==> src/rtl/profile_timer_pkg.sv <==
// Shared opcode encoding, command field layout and error word for the profiling timer.
package profile_timer_pkg;
  typedef enum logic [3:0] {
    OP_NOP      = 4'd0,
    OP_START    = 4'd1,
    OP_STOP     = 4'd2,
    OP_READ_ACC = 4'd3,
    OP_READ_NOW = 4'd4,
    OP_CLEAR    = 4'd5
  } op_e;

  localparam int OP_LSB = 0;
  localparam int OP_MSB = 3;
  localparam int CH_LSB = 8;
  localparam int CH_MSB = 15;

  // Sliced down to WIDTH by users; covers any WIDTH up to 256.
  localparam logic [255:0] ERR_WORD = '1;
endpackage

==> src/rtl/profile_channel.sv <==
// One stopwatch channel: running flag, start stamp and accumulator.
module profile_channel
  import profile_timer_pkg::*;
#(
  parameter int WIDTH    = 64,
  parameter int SATURATE = 1
) (
  input  logic             clock,
  input  logic             reset,
  input  logic             start,
  input  logic             stop,
  input  logic             clear,
  input  logic [WIDTH-1:0] now,
  output logic             running,
  output logic [WIDTH-1:0] stamp,
  output logic [WIDTH-1:0] acc,
  output logic [WIDTH-1:0] delta
);
  logic [WIDTH:0] sum;

  // Modular subtraction gives the right interval across a counter wrap.
  assign delta = now - stamp;
  assign sum   = {1'b0, acc} + {1'b0, delta};

  always_ff @(posedge clock or posedge reset) begin
    if (reset) begin
      running <= 1'b0;
      stamp   <= '0;
      acc     <= '0;
    end else if (clear) begin
      running <= 1'b0;
      acc     <= '0;
    end else if (start && !running) begin
      running <= 1'b1;
      stamp   <= now;
    end else if (stop && running) begin
      running <= 1'b0;
      acc     <= ((SATURATE != 0) && sum[WIDTH]) ? '1 : sum[WIDTH-1:0];
    end
  end
endmodule

==> src/rtl/profile_timer_mc.sv <==
// Multi-channel profiling stopwatch: free-running timestamp, command decode, single-entry result register.
module profile_timer_mc
  import profile_timer_pkg::*;
#(
  parameter int WIDTH    = 64,
  parameter int NUM_CH   = 4,
  parameter int SATURATE = 1
) (
  input  logic              clock,
  input  logic              reset,
  input  logic              ivalid,
  output logic              iready,
  input  logic [WIDTH-1:0]  command,
  output logic              ovalid,
  input  logic              oready,
  output logic [WIDTH-1:0]  result,
  output logic [NUM_CH-1:0] running
);
  localparam int SW = (NUM_CH > 1) ? $clog2(NUM_CH) : 1;
  localparam logic [WIDTH-1:0] ERR = ERR_WORD[WIDTH-1:0];

  logic [WIDTH-1:0]             now, nxt;
  logic [15:0]                  cw;
  op_e                          op;
  logic [7:0]                   ch;
  logic [SW-1:0]                sel;
  logic                         in_range, accept, hit;
  logic [NUM_CH-1:0][WIDTH-1:0] ch_stamp, ch_acc, ch_delta;

  // Narrow command words simply lack the channel field and address channel 0.
  assign cw       = 16'(command);
  assign op       = op_e'(cw[OP_MSB:OP_LSB]);
  assign ch       = cw[CH_MSB:CH_LSB];
  assign sel      = ch[SW-1:0];
  assign in_range = 32'(ch) < NUM_CH;
  assign iready   = ~reset & (~ovalid | oready);
  assign accept   = ivalid & iready;
  assign hit      = accept & in_range;

  for (genvar i = 0; i < NUM_CH; i++) begin : g_ch
    logic me;
    assign me = hit && (sel == SW'(i));
    profile_channel #(.WIDTH(WIDTH), .SATURATE(SATURATE)) u_ch (
      .clock   (clock),
      .reset   (reset),
      .start   (me && op == OP_START),
      .stop    (me && op == OP_STOP),
      .clear   (me && op == OP_CLEAR),
      .now     (now),
      .running (running[i]),
      .stamp   (ch_stamp[i]),
      .acc     (ch_acc[i]),
      .delta   (ch_delta[i])
    );
  end

  always_comb begin
    nxt = now;
    case (op)
      OP_START:    nxt = !in_range ? ERR : (running[sel] ? ch_stamp[sel] : now);
      OP_STOP:     nxt = !in_range ? ERR : (running[sel] ? ch_delta[sel] : '0);
      OP_READ_ACC,
      OP_CLEAR:    nxt = !in_range ? ERR : ch_acc[sel];
      default:     nxt = now;
    endcase
  end

  always_ff @(posedge clock or posedge reset) begin
    if (reset) now <= '0;
    else       now <= now + WIDTH'(1);
  end

  // Result holds until consumed; a new accept overwrites it in the same edge it drains.
  always_ff @(posedge clock or posedge reset) begin
    if (reset) begin
      ovalid <= 1'b0;
      result <= '0;
    end else if (accept) begin
      ovalid <= 1'b1;
      result <= nxt;
    end else if (oready) begin
      ovalid <= 1'b0;
    end
  end
endmodule
==> config.mk <==
export PLATFORM = asap7
export DESIGN_NAME = profile_timer_mc
export DESIGN_NICKNAME = d
export VERILOG_FILES = /design/src/rtl/profile_timer_pkg.sv /design/src/rtl/profile_channel.sv /design/src/rtl/profile_timer_mc.sv
export SDC_FILE = /design/constraint.sdc
export NUM_CORES = 2
export LEC_CHECK = 0
export BUFFER_PORTS_ARGS = -buffer_cell BUFx2_ASAP7_75t_R
export CAP_MARGIN = 20
export CORE_UTILIZATION = 25
export CORNER = WC
export DETAILED_ROUTE_END_ITERATION = 8
export HOLD_SLACK_MARGIN = 2.0
export PLACE_DENSITY_LB_ADDON = 0.12
export SETUP_SLACK_MARGIN = 40.0
export SYNTH_ARGS = -nofsm -noshare
export SYNTH_HDL_FRONTEND = slang
export SYNTH_HIERARCHICAL = 1
export SYNTH_MINIMUM_KEEP_SIZE = 0
export SYNTH_SLANG_ARGS = --single-unit
export TNS_END_PERCENT = 20
==> constraint.sdc <==
# times in ps, capacitances in fF
create_clock -name clock -period 2460 [get_ports clock]
set_clock_uncertainty 5 [all_clocks]
set_input_delay 492 -clock clock [delete_from_list [all_inputs] [get_ports clock]]
set_output_delay 492 -clock clock [all_outputs]
set_load 0.5 [all_outputs]
==> asap7_excerpts/config.mk <==
# Excerpt of asap7/config.mk
# A value set with ?= is a default, which the design's own settings replace.
export DONT_USE_CELLS          = *x1p*_ASAP7* *xp*_ASAP7*
export DONT_USE_CELLS          += SDF* ICG*
export IO_PLACER_H             ?= M4
export IO_PLACER_V             ?= M5
export PLACE_DENSITY ?= 0.60
export MIN_ROUTING_LAYER       ?= M2
export MIN_CLK_ROUTING_LAYER   ?= M4
export MAX_ROUTING_LAYER       ?= M7
==> asap7_excerpts/tech.lef <==
# Excerpt of asap7/lef/asap7_tech_1x_201209.lef
LAYER M2
  TYPE ROUTING ;
  DIRECTION HORIZONTAL ;
  WIDTH 0.018 ;
  PITCH 0.045 0.036 ;
END M2
LAYER M3
  TYPE ROUTING ;
  DIRECTION VERTICAL ;
  PITCH 0.036 ;
  WIDTH 0.018 ;
END M3
LAYER M4
  TYPE ROUTING ;
  DIRECTION HORIZONTAL ;
  PITCH 0.048 ;
  WIDTH 0.024 ;
END M4
LAYER M5
  TYPE ROUTING ;
  DIRECTION VERTICAL ;
  PITCH 0.048 ;
  WIDTH 0.024 ;
END M5
LAYER M6
  TYPE ROUTING ;
  DIRECTION HORIZONTAL ;
  PITCH 0.064 ;
  WIDTH 0.032 ;
END M6
LAYER M7
  TYPE ROUTING ;
  DIRECTION VERTICAL ;
  PITCH 0.064 ;
  WIDTH 0.032 ;
  TYPE ROUTING ;
  DIRECTION VERTICAL ;
END M7
# Excerpt of asap7/lef/asap7sc7p5t_28_R_1x_220121a.lef
SITE asap7sc7p5t
  CLASS CORE ;
  SIZE 0.054 BY 0.270 ;
END asap7sc7p5t
==> asap7_excerpts/setRC.tcl <==
# Excerpt of asap7/setRC.tcl
# kohm/um and fF/um, for estimates until the routed wires are extracted.
set_layer_rc -layer M2 -resistance 4.62311E-02 -capacitance 1.84542E-01
set_layer_rc -layer M3 -resistance 3.63251E-02 -capacitance 1.53955E-01
set_layer_rc -layer M4 -resistance 2.03083E-02 -capacitance 1.89434E-01
set_layer_rc -layer M5 -resistance 1.93005E-02 -capacitance 1.71593E-01
set_layer_rc -layer M6 -resistance 1.18619E-02 -capacitance 1.76146E-01
set_layer_rc -layer M7 -resistance 1.25311E-02 -capacitance 1.47030E-01
set_wire_rc -signal -resistance 3.23151E-02 -capacitance 1.73323E-01
set_wire_rc -clock -resistance 5.13971E-02 -capacitance 1.44549E-01
==> asap7_excerpts/cells.lib <==
/* Excerpt of the cell library that the flow read, with its values unchanged. It holds, for a
   selection of cell families, the type with the most instances after synthesis. Some cells of the
   worst setup path after synthesis are included. Delay tables are given for some arcs of that path,
   cut to the rows and columns near its slews and loads. The other tables are samples, cut to their
   first index points. Units and nominal conditions, the same in each file, are given once.
   Everything else is left out. */
/* asap7/lib/NLDM/asap7sc7p5t_AO_RVT_SS_nldm_211120.lib.gz */
library (asap7sc7p5t_AO_RVT_SS_nldm_211120) {
  delay_model : table_lookup;
  capacitive_load_unit (1,ff);
  leakage_power_unit : "1pW";
  time_unit : "1ps";
  voltage_unit : "1V";
  input_threshold_pct_fall : 50;
  input_threshold_pct_rise : 50;
  nom_temperature : 100;
  nom_voltage : 0.63;
  output_threshold_pct_fall : 50;
  output_threshold_pct_rise : 50;
  slew_lower_threshold_pct_fall : 10;
  slew_lower_threshold_pct_rise : 10;
  slew_upper_threshold_pct_fall : 90;
  slew_upper_threshold_pct_rise : 90;
  operating_conditions (PVT_0P63V_100C) {
    process : 1;
    temperature : 100;
    voltage : 0.63;
  }
  lu_table_template (delay_template_7x7_x1) {
    variable_1 : input_net_transition;
    variable_2 : total_output_net_capacitance;
  }
  power_lut_template (power_template_7x7_x1) {
    variable_1 : input_transition_time;
    variable_2 : total_output_net_capacitance;
  }
  cell (AO21x1_ASAP7_75t_R) {
    area : 0.08748;
    leakage_power () {
      value : 1595.57;
    }
    pin (Y) {
      direction : output;
      function : "(A1 * A2) + (B)";
      timing () {
        related_pin : "A1";
        timing_sense : positive_unate;
        timing_type : combinational;
        cell_rise (delay_template_7x7_x1) {
          index_1 ("80, 160, 320");
          index_2 ("0.72, 1.44, 2.88");
          values ( \
            "39.0299, 44.3527, 54.1674", \
            "48.1095, 53.6806, 63.6344", \
            "60.5537, 66.573, 76.9538" \
          );
        }
      }
      internal_power () {
        related_pin : "B";
        when : "(!A1 * !A2)";
        rise_power (power_template_7x7_x1) {
          index_1 ("5, 10");
          index_2 ("0.72, 1.44, 2.88");
          values ( \
            "0.0825674, 0.085276, 0.087346", \
            "0.0801757, 0.0829891, 0.0852547" \
          );
        }
      }
    }
    pin (A1) {
      direction : input;
      capacitance : 0.514506;
    }
    pin (A2) {
      direction : input;
      capacitance : 0.528252;
    }
    pin (B) {
      direction : input;
      capacitance : 0.529141;
    }
  }
}
/* asap7/lib/NLDM/asap7sc7p5t_INVBUF_RVT_SS_nldm_220122.lib.gz */
library (asap7sc7p5t_INVBUF_RVT_SS_nldm_211120) {
  lu_table_template (delay_template_7x7_x1) {
    variable_1 : input_net_transition;
    variable_2 : total_output_net_capacitance;
  }
  cell (INVx1_ASAP7_75t_R) {
    area : 0.04374;
    leakage_power () {
      value : 707.158;
    }
    pin (Y) {
      direction : output;
      function : "!A";
      timing () {
        related_pin : "A";
        timing_sense : negative_unate;
        timing_type : combinational;
        cell_rise (delay_template_7x7_x1) {
          index_1 ("5, 10, 20");
          index_2 ("23.04, 46.08");
          values ( \
            "152.711, 299.817", \
            "154.471, 301.598", \
            "158.116, 305.027" \
          );
        }
      }
    }
    pin (A) {
      direction : input;
      capacitance : 0.578766;
    }
  }
}
/* asap7/lib/NLDM/asap7sc7p5t_OA_RVT_SS_nldm_211120.lib.gz */
library (asap7sc7p5t_OA_RVT_SS_nldm_211120) {
  cell (OA21x2_ASAP7_75t_R) {
    area : 0.10206;
    leakage_power () {
      value : 2495.68;
    }
    pin (Y) {
      direction : output;
      function : "(A1 * B) + (A2 * B)";
    }
    pin (A1) {
      direction : input;
      capacitance : 0.513005;
    }
    pin (A2) {
      direction : input;
      capacitance : 0.542924;
    }
    pin (B) {
      direction : input;
      capacitance : 0.531608;
    }
  }
}
/* asap7/lib/NLDM/asap7sc7p5t_SIMPLE_RVT_SS_nldm_211120.lib.gz */
library (asap7sc7p5t_SIMPLE_RVT_SS_nldm_211120) {
  power_lut_template (power_template_7x7_x1) {
    variable_1 : input_transition_time;
    variable_2 : total_output_net_capacitance;
  }
  cell (NAND2x1_ASAP7_75t_R) {
    area : 0.08748;
    leakage_power () {
      value : 1019.9;
    }
    pin (Y) {
      direction : output;
      function : "(!A) + (!B)";
    }
    pin (A) {
      direction : input;
      capacitance : 0.924899;
    }
    pin (B) {
      direction : input;
      capacitance : 0.924444;
    }
  }
  cell (XNOR2x2_ASAP7_75t_R) {
    area : 0.16038;
    leakage_power () {
      value : 3279.96;
    }
    pin (Y) {
      direction : output;
      function : "(A * B) + (!A * !B)";
      internal_power () {
        related_pin : "B";
        when : "!A";
        rise_power (power_template_7x7_x1) {
          index_1 ("5, 10, 20");
          index_2 ("1.44, 2.88");
          values ( \
            "0.379542, 0.384957", \
            "0.376069, 0.38137", \
            "0.372643, 0.377975" \
          );
        }
      }
    }
    pin (A) {
      direction : input;
      capacitance : 0.902191;
    }
    pin (B) {
      direction : input;
      capacitance : 0.858791;
    }
  }
}
### Use of the excerpt's cells after synthesis

Instances and area:

| library cell | number | total area (um2) |
|---|---|---|
| INVx1 | 1323 | 57.868 |
| AO21x1 | 997 | 87.218 |
| NAND2x1 | 933 | 81.619 |
| XNOR2x2 | 719 | 115.313 |
| OA21x2 | 701 | 71.544 |
| other types (48) | 6641 | 917.417 |
| total | 11314 | 1330.979 |

### Slew, load and delay along the worst setup path after synthesis

Ideal clock, no wire load.

| start of the path | value |
|---|---|
| kind | input to register |
| arrival at the input port | 492.0 ps |

Arcs:

| library cell | pins | transitions | slew at the input (ps) | fanout | output load (fF) | arc delay (ps) | output arrival (ps) |
|---|---|---|---|---|---|---|---|
| INVx1 | A->Y | fall->rise | 0.0 | 130 | 91.33 | 586.9 | 1078.9 |
| AO21x1 | A1->Y | rise->rise | 1291.3 | 1 | 0.53 | 133.8 | 1212.7 |

| end of the path | value |
|---|---|
| arrival | 1212.7 ps |
| required time | 2412.5 ps |
| setup slack | 1199.9 ps |

==> summary.md <==
| Metric | Value |
|---|---|
| Setup TNS | 0 ps |
| Static power due to leakage | 19200 nW |
| I/O Pins | 138 |
| Mean instance size in the synthesized netlist | 0.118 um^2 |
| Final slew viol count | 0 |
| Detail Route Antenna Nets | 0 |
| Routed len/inst | 4.23 um |
| Cell repeated most along the worst path | INVx1_ASAP7_75t_R |
| Detailed Place HPWL | 43900 um |
| Share of layout cells above drive strength 1 | 0.378 |
| Register bit count reported by yosys | 645 |
| Startpoint kind of the worst setup timing path | register |
| DR vias | 113000 |
| Crit path largest cell delay | 126 ps |
| Final weighted congestion in routability-driven placement | 0.644 |
| Diodes inserted | 0 |
| Filler Cells Inserted | 24400 |
| TritonCTS clock tree | done |
| IO buf count | 85 |
| Critical-path maximum fanout | 24 |
| Global-route wire length before repair | 70200 um |
| Nets | 11700 |
| Final Hold Fails | 0 |
| Seq/Total Area, Yosys | 0.184 |
| Critical path data arrival time | 1751 ps |
| Critical path class | reg2reg |
| Total Wirelength | 52700 um |
| Slowest-stage cell, CP | FAx1_ASAP7_75t_R |
| Quantity of gates resized following cts | 0 |
| Layout Area Growth over Synthesis | 3.87% |
| Post-Route Hold Slack | 80.0 ps |
| Depth of the CTS H-tree | 2 |
| Worst min-delay path category | reg2reg |
| Share of synthesized flip-flops with an asynchronous set or reset | 1.00 |
| Buffer count from post-CTS setup fixing | 0 |
| Vias per std cell | 9.08 |
| Kind of cell adding the most delay to the critical path | compound AO/OA/AOI/OAI gates |
| Maximum capacitance violations | 0 |
| Number of global-route vias before repair | 93100 |
| Utilization after layout | 0.261 |
| Number of rows created at floorplan | 269 |
| Most common library cell in the layout ignoring fill and taps | INVx1_ASAP7_75t_R |
| WP data required | 2565 ps |
| Setup repair after global routing missed its margin | false |
| Vertical die dimension | 75.0 um |
| Synth Instances | 11300 |
| Power density of the placed cells | 429 nW/um^2 |
| Maximum clock frequency | 608 MHz |
| Total global-route track usage | 0.107 |
| Netlist Area Pre-Place | 1330 um^2 |
| Clock insertion delay at the later pin of the skew report | 147 ps |
| Maximum number of buffers from clock root to sink | 3 |
| Kind of capture point of the worst setup path | register |
| Final worst path period share | 0.669 |
| Largest net degree at the start of global routing | 94 |
| Initial standard-cell utilization of the core | 0.251 |
| Count of hold buffers inserted by post-cts repair | 0 |
| Post-route minimum period | 1646 ps |
| Pre-Repair DR Iteration Count | 6 |
| Slew Limit Headroom | 0.144 |
| Die span in x | 75.0 um |
| Area of the core | 5290 um^2 |
| Number of setup violations in the final report | 0 |
| Commonest cells after routing, fill and taps aside | 1307 x INVx1_ASAP7_75t_R, 992 x AO21x1_ASAP7_75t_R, 933 x NAND2x1_ASAP7_75t_R |
| First DRT Iteration DRCs | 2537 |
| GR Overflow Total | 0 |
| Worst-Margin Slew | 274 ps |
| CTS sink count | 645 |
| Number of design rule violations left after detail routing | 0 |
| Post-route design area | 1380 um^2 |
| Master cell of the clock root buffer | BUFx16f_ASAP7_75t_R |
| Prevailing post-synth register cell | DFFASRHQNx1_ASAP7_75t_R |
| CP bufs+invs | 7 |
| Maximum ir drop on the vdd rail | 545 uV |
| Clk pin slew, worst setup/hold paths | 20 ps |
| Area post-placement | 1350 um^2 |
| Total CTS buffers | 52 |
| Status | completed |
| Distinct cell type count after synthesis | 53 |
| YS warnings | 36 |
| Die area | 5620 um^2 |
[metrics by stage]
| step | total power, mW | std cells | setup WS [ps] |
|---|---|---|---|
| after global routing | 0.614 | 12400 | 746 |
| after global placement | 0.289 | 12300 | 849 |
| after floorplan | 0.264 | 12000 | 1200 |
| after detailed placement | 0.289 | 12300 | 839 |
| after CTS | 0.600 | 12400 | 828 |
| final | 0.594 | 12400 | 814 |
[flip-flops by register name (all words and copies together), names as in the netlist]
signal	cells
ovalid	1
g_ch.u_ch/running	4
g_ch.u_ch/stamp	256
result	64
now	64
g_ch.u_ch/acc	256
[worst paths after layout]
path                       depth (start not counted)  startpoint               endpoint  slack (ps)
min reg2reg                                        1   result[5]              result[5]          80
max                                               25      now[1]    g_ch[2].u_ch/acc[6]         814
min                                                1   result[5]              result[5]          80
max in group asynchronous                          4       reset             result[57]        1657
max reg2reg                                       25      now[1]    g_ch[2].u_ch/acc[6]         814
min in group asynchronous                          2       reset  g_ch[3].u_ch/stamp[1]         412
[power by group]
group / internal, mW / switching (mW) / leakage [nW]
logic: 0.0265 / 0.0444 / 17000
clock network: 0.191 / 0.118 / 618
registers: 0.185 / 0.00897 / 1620
[cell families after synthesis]
group,after synthesis,synth area share
compound gates,3623,0.317
flops,645,0.184
other cells,5,0.000164
xor+xnor,1085,0.131
buf+inv,2007,0.0821
fa+ha+maj,326,0.0326
simple gates,3623,0.253
[cell type report]
cell class,instances,area [um^2],area share
multi-input cells,8657,977,0.707
flip-flops and latches,645,245,0.177
inverters,1329,58.6,0.0424
tie cells,645,28.2,0.0204
clock buffers,72,26.1,0.0189
well taps,809,23.6,0.0171
repair buffers,257,21.7,0.0157
clock inverters,24,2.73,0.00197
[routing by layer]
| layer | up-vias | global-route usage | routed length (um) |
|---|---|---|---|
| M7 | - | 0 | 3 |
| M6 | 3 | 0.000723 | 42 |
| M5 | 13 | 0.0137 | 957 |
| M4 | 352 | 0.0298 | 4560 |
| M3 | 6293 | 0.221 | 25900 |
| M2 | 66400 | 0.250 | 21200 |
| M1 | 39800 | - | - |
[Yosys cell counts (all sizes together) (323+ instances only)]
library cell / instances / share of area
AO21: 1000 / 0.066
AND2: 667 / 0.044
OA211: 689 / 0.060
OR2: 323 / 0.021
BUF: 678 / 0.038
INV: 1329 / 0.044
XOR2: 355 / 0.043
OR3: 365 / 0.024
NAND2: 934 / 0.061
XNOR2: 730 / 0.088
AND3: 334 / 0.022
DFFASRHQN: 645 / 0.18
OA21: 701 / 0.054
Power figures use the tool's default switching activity.
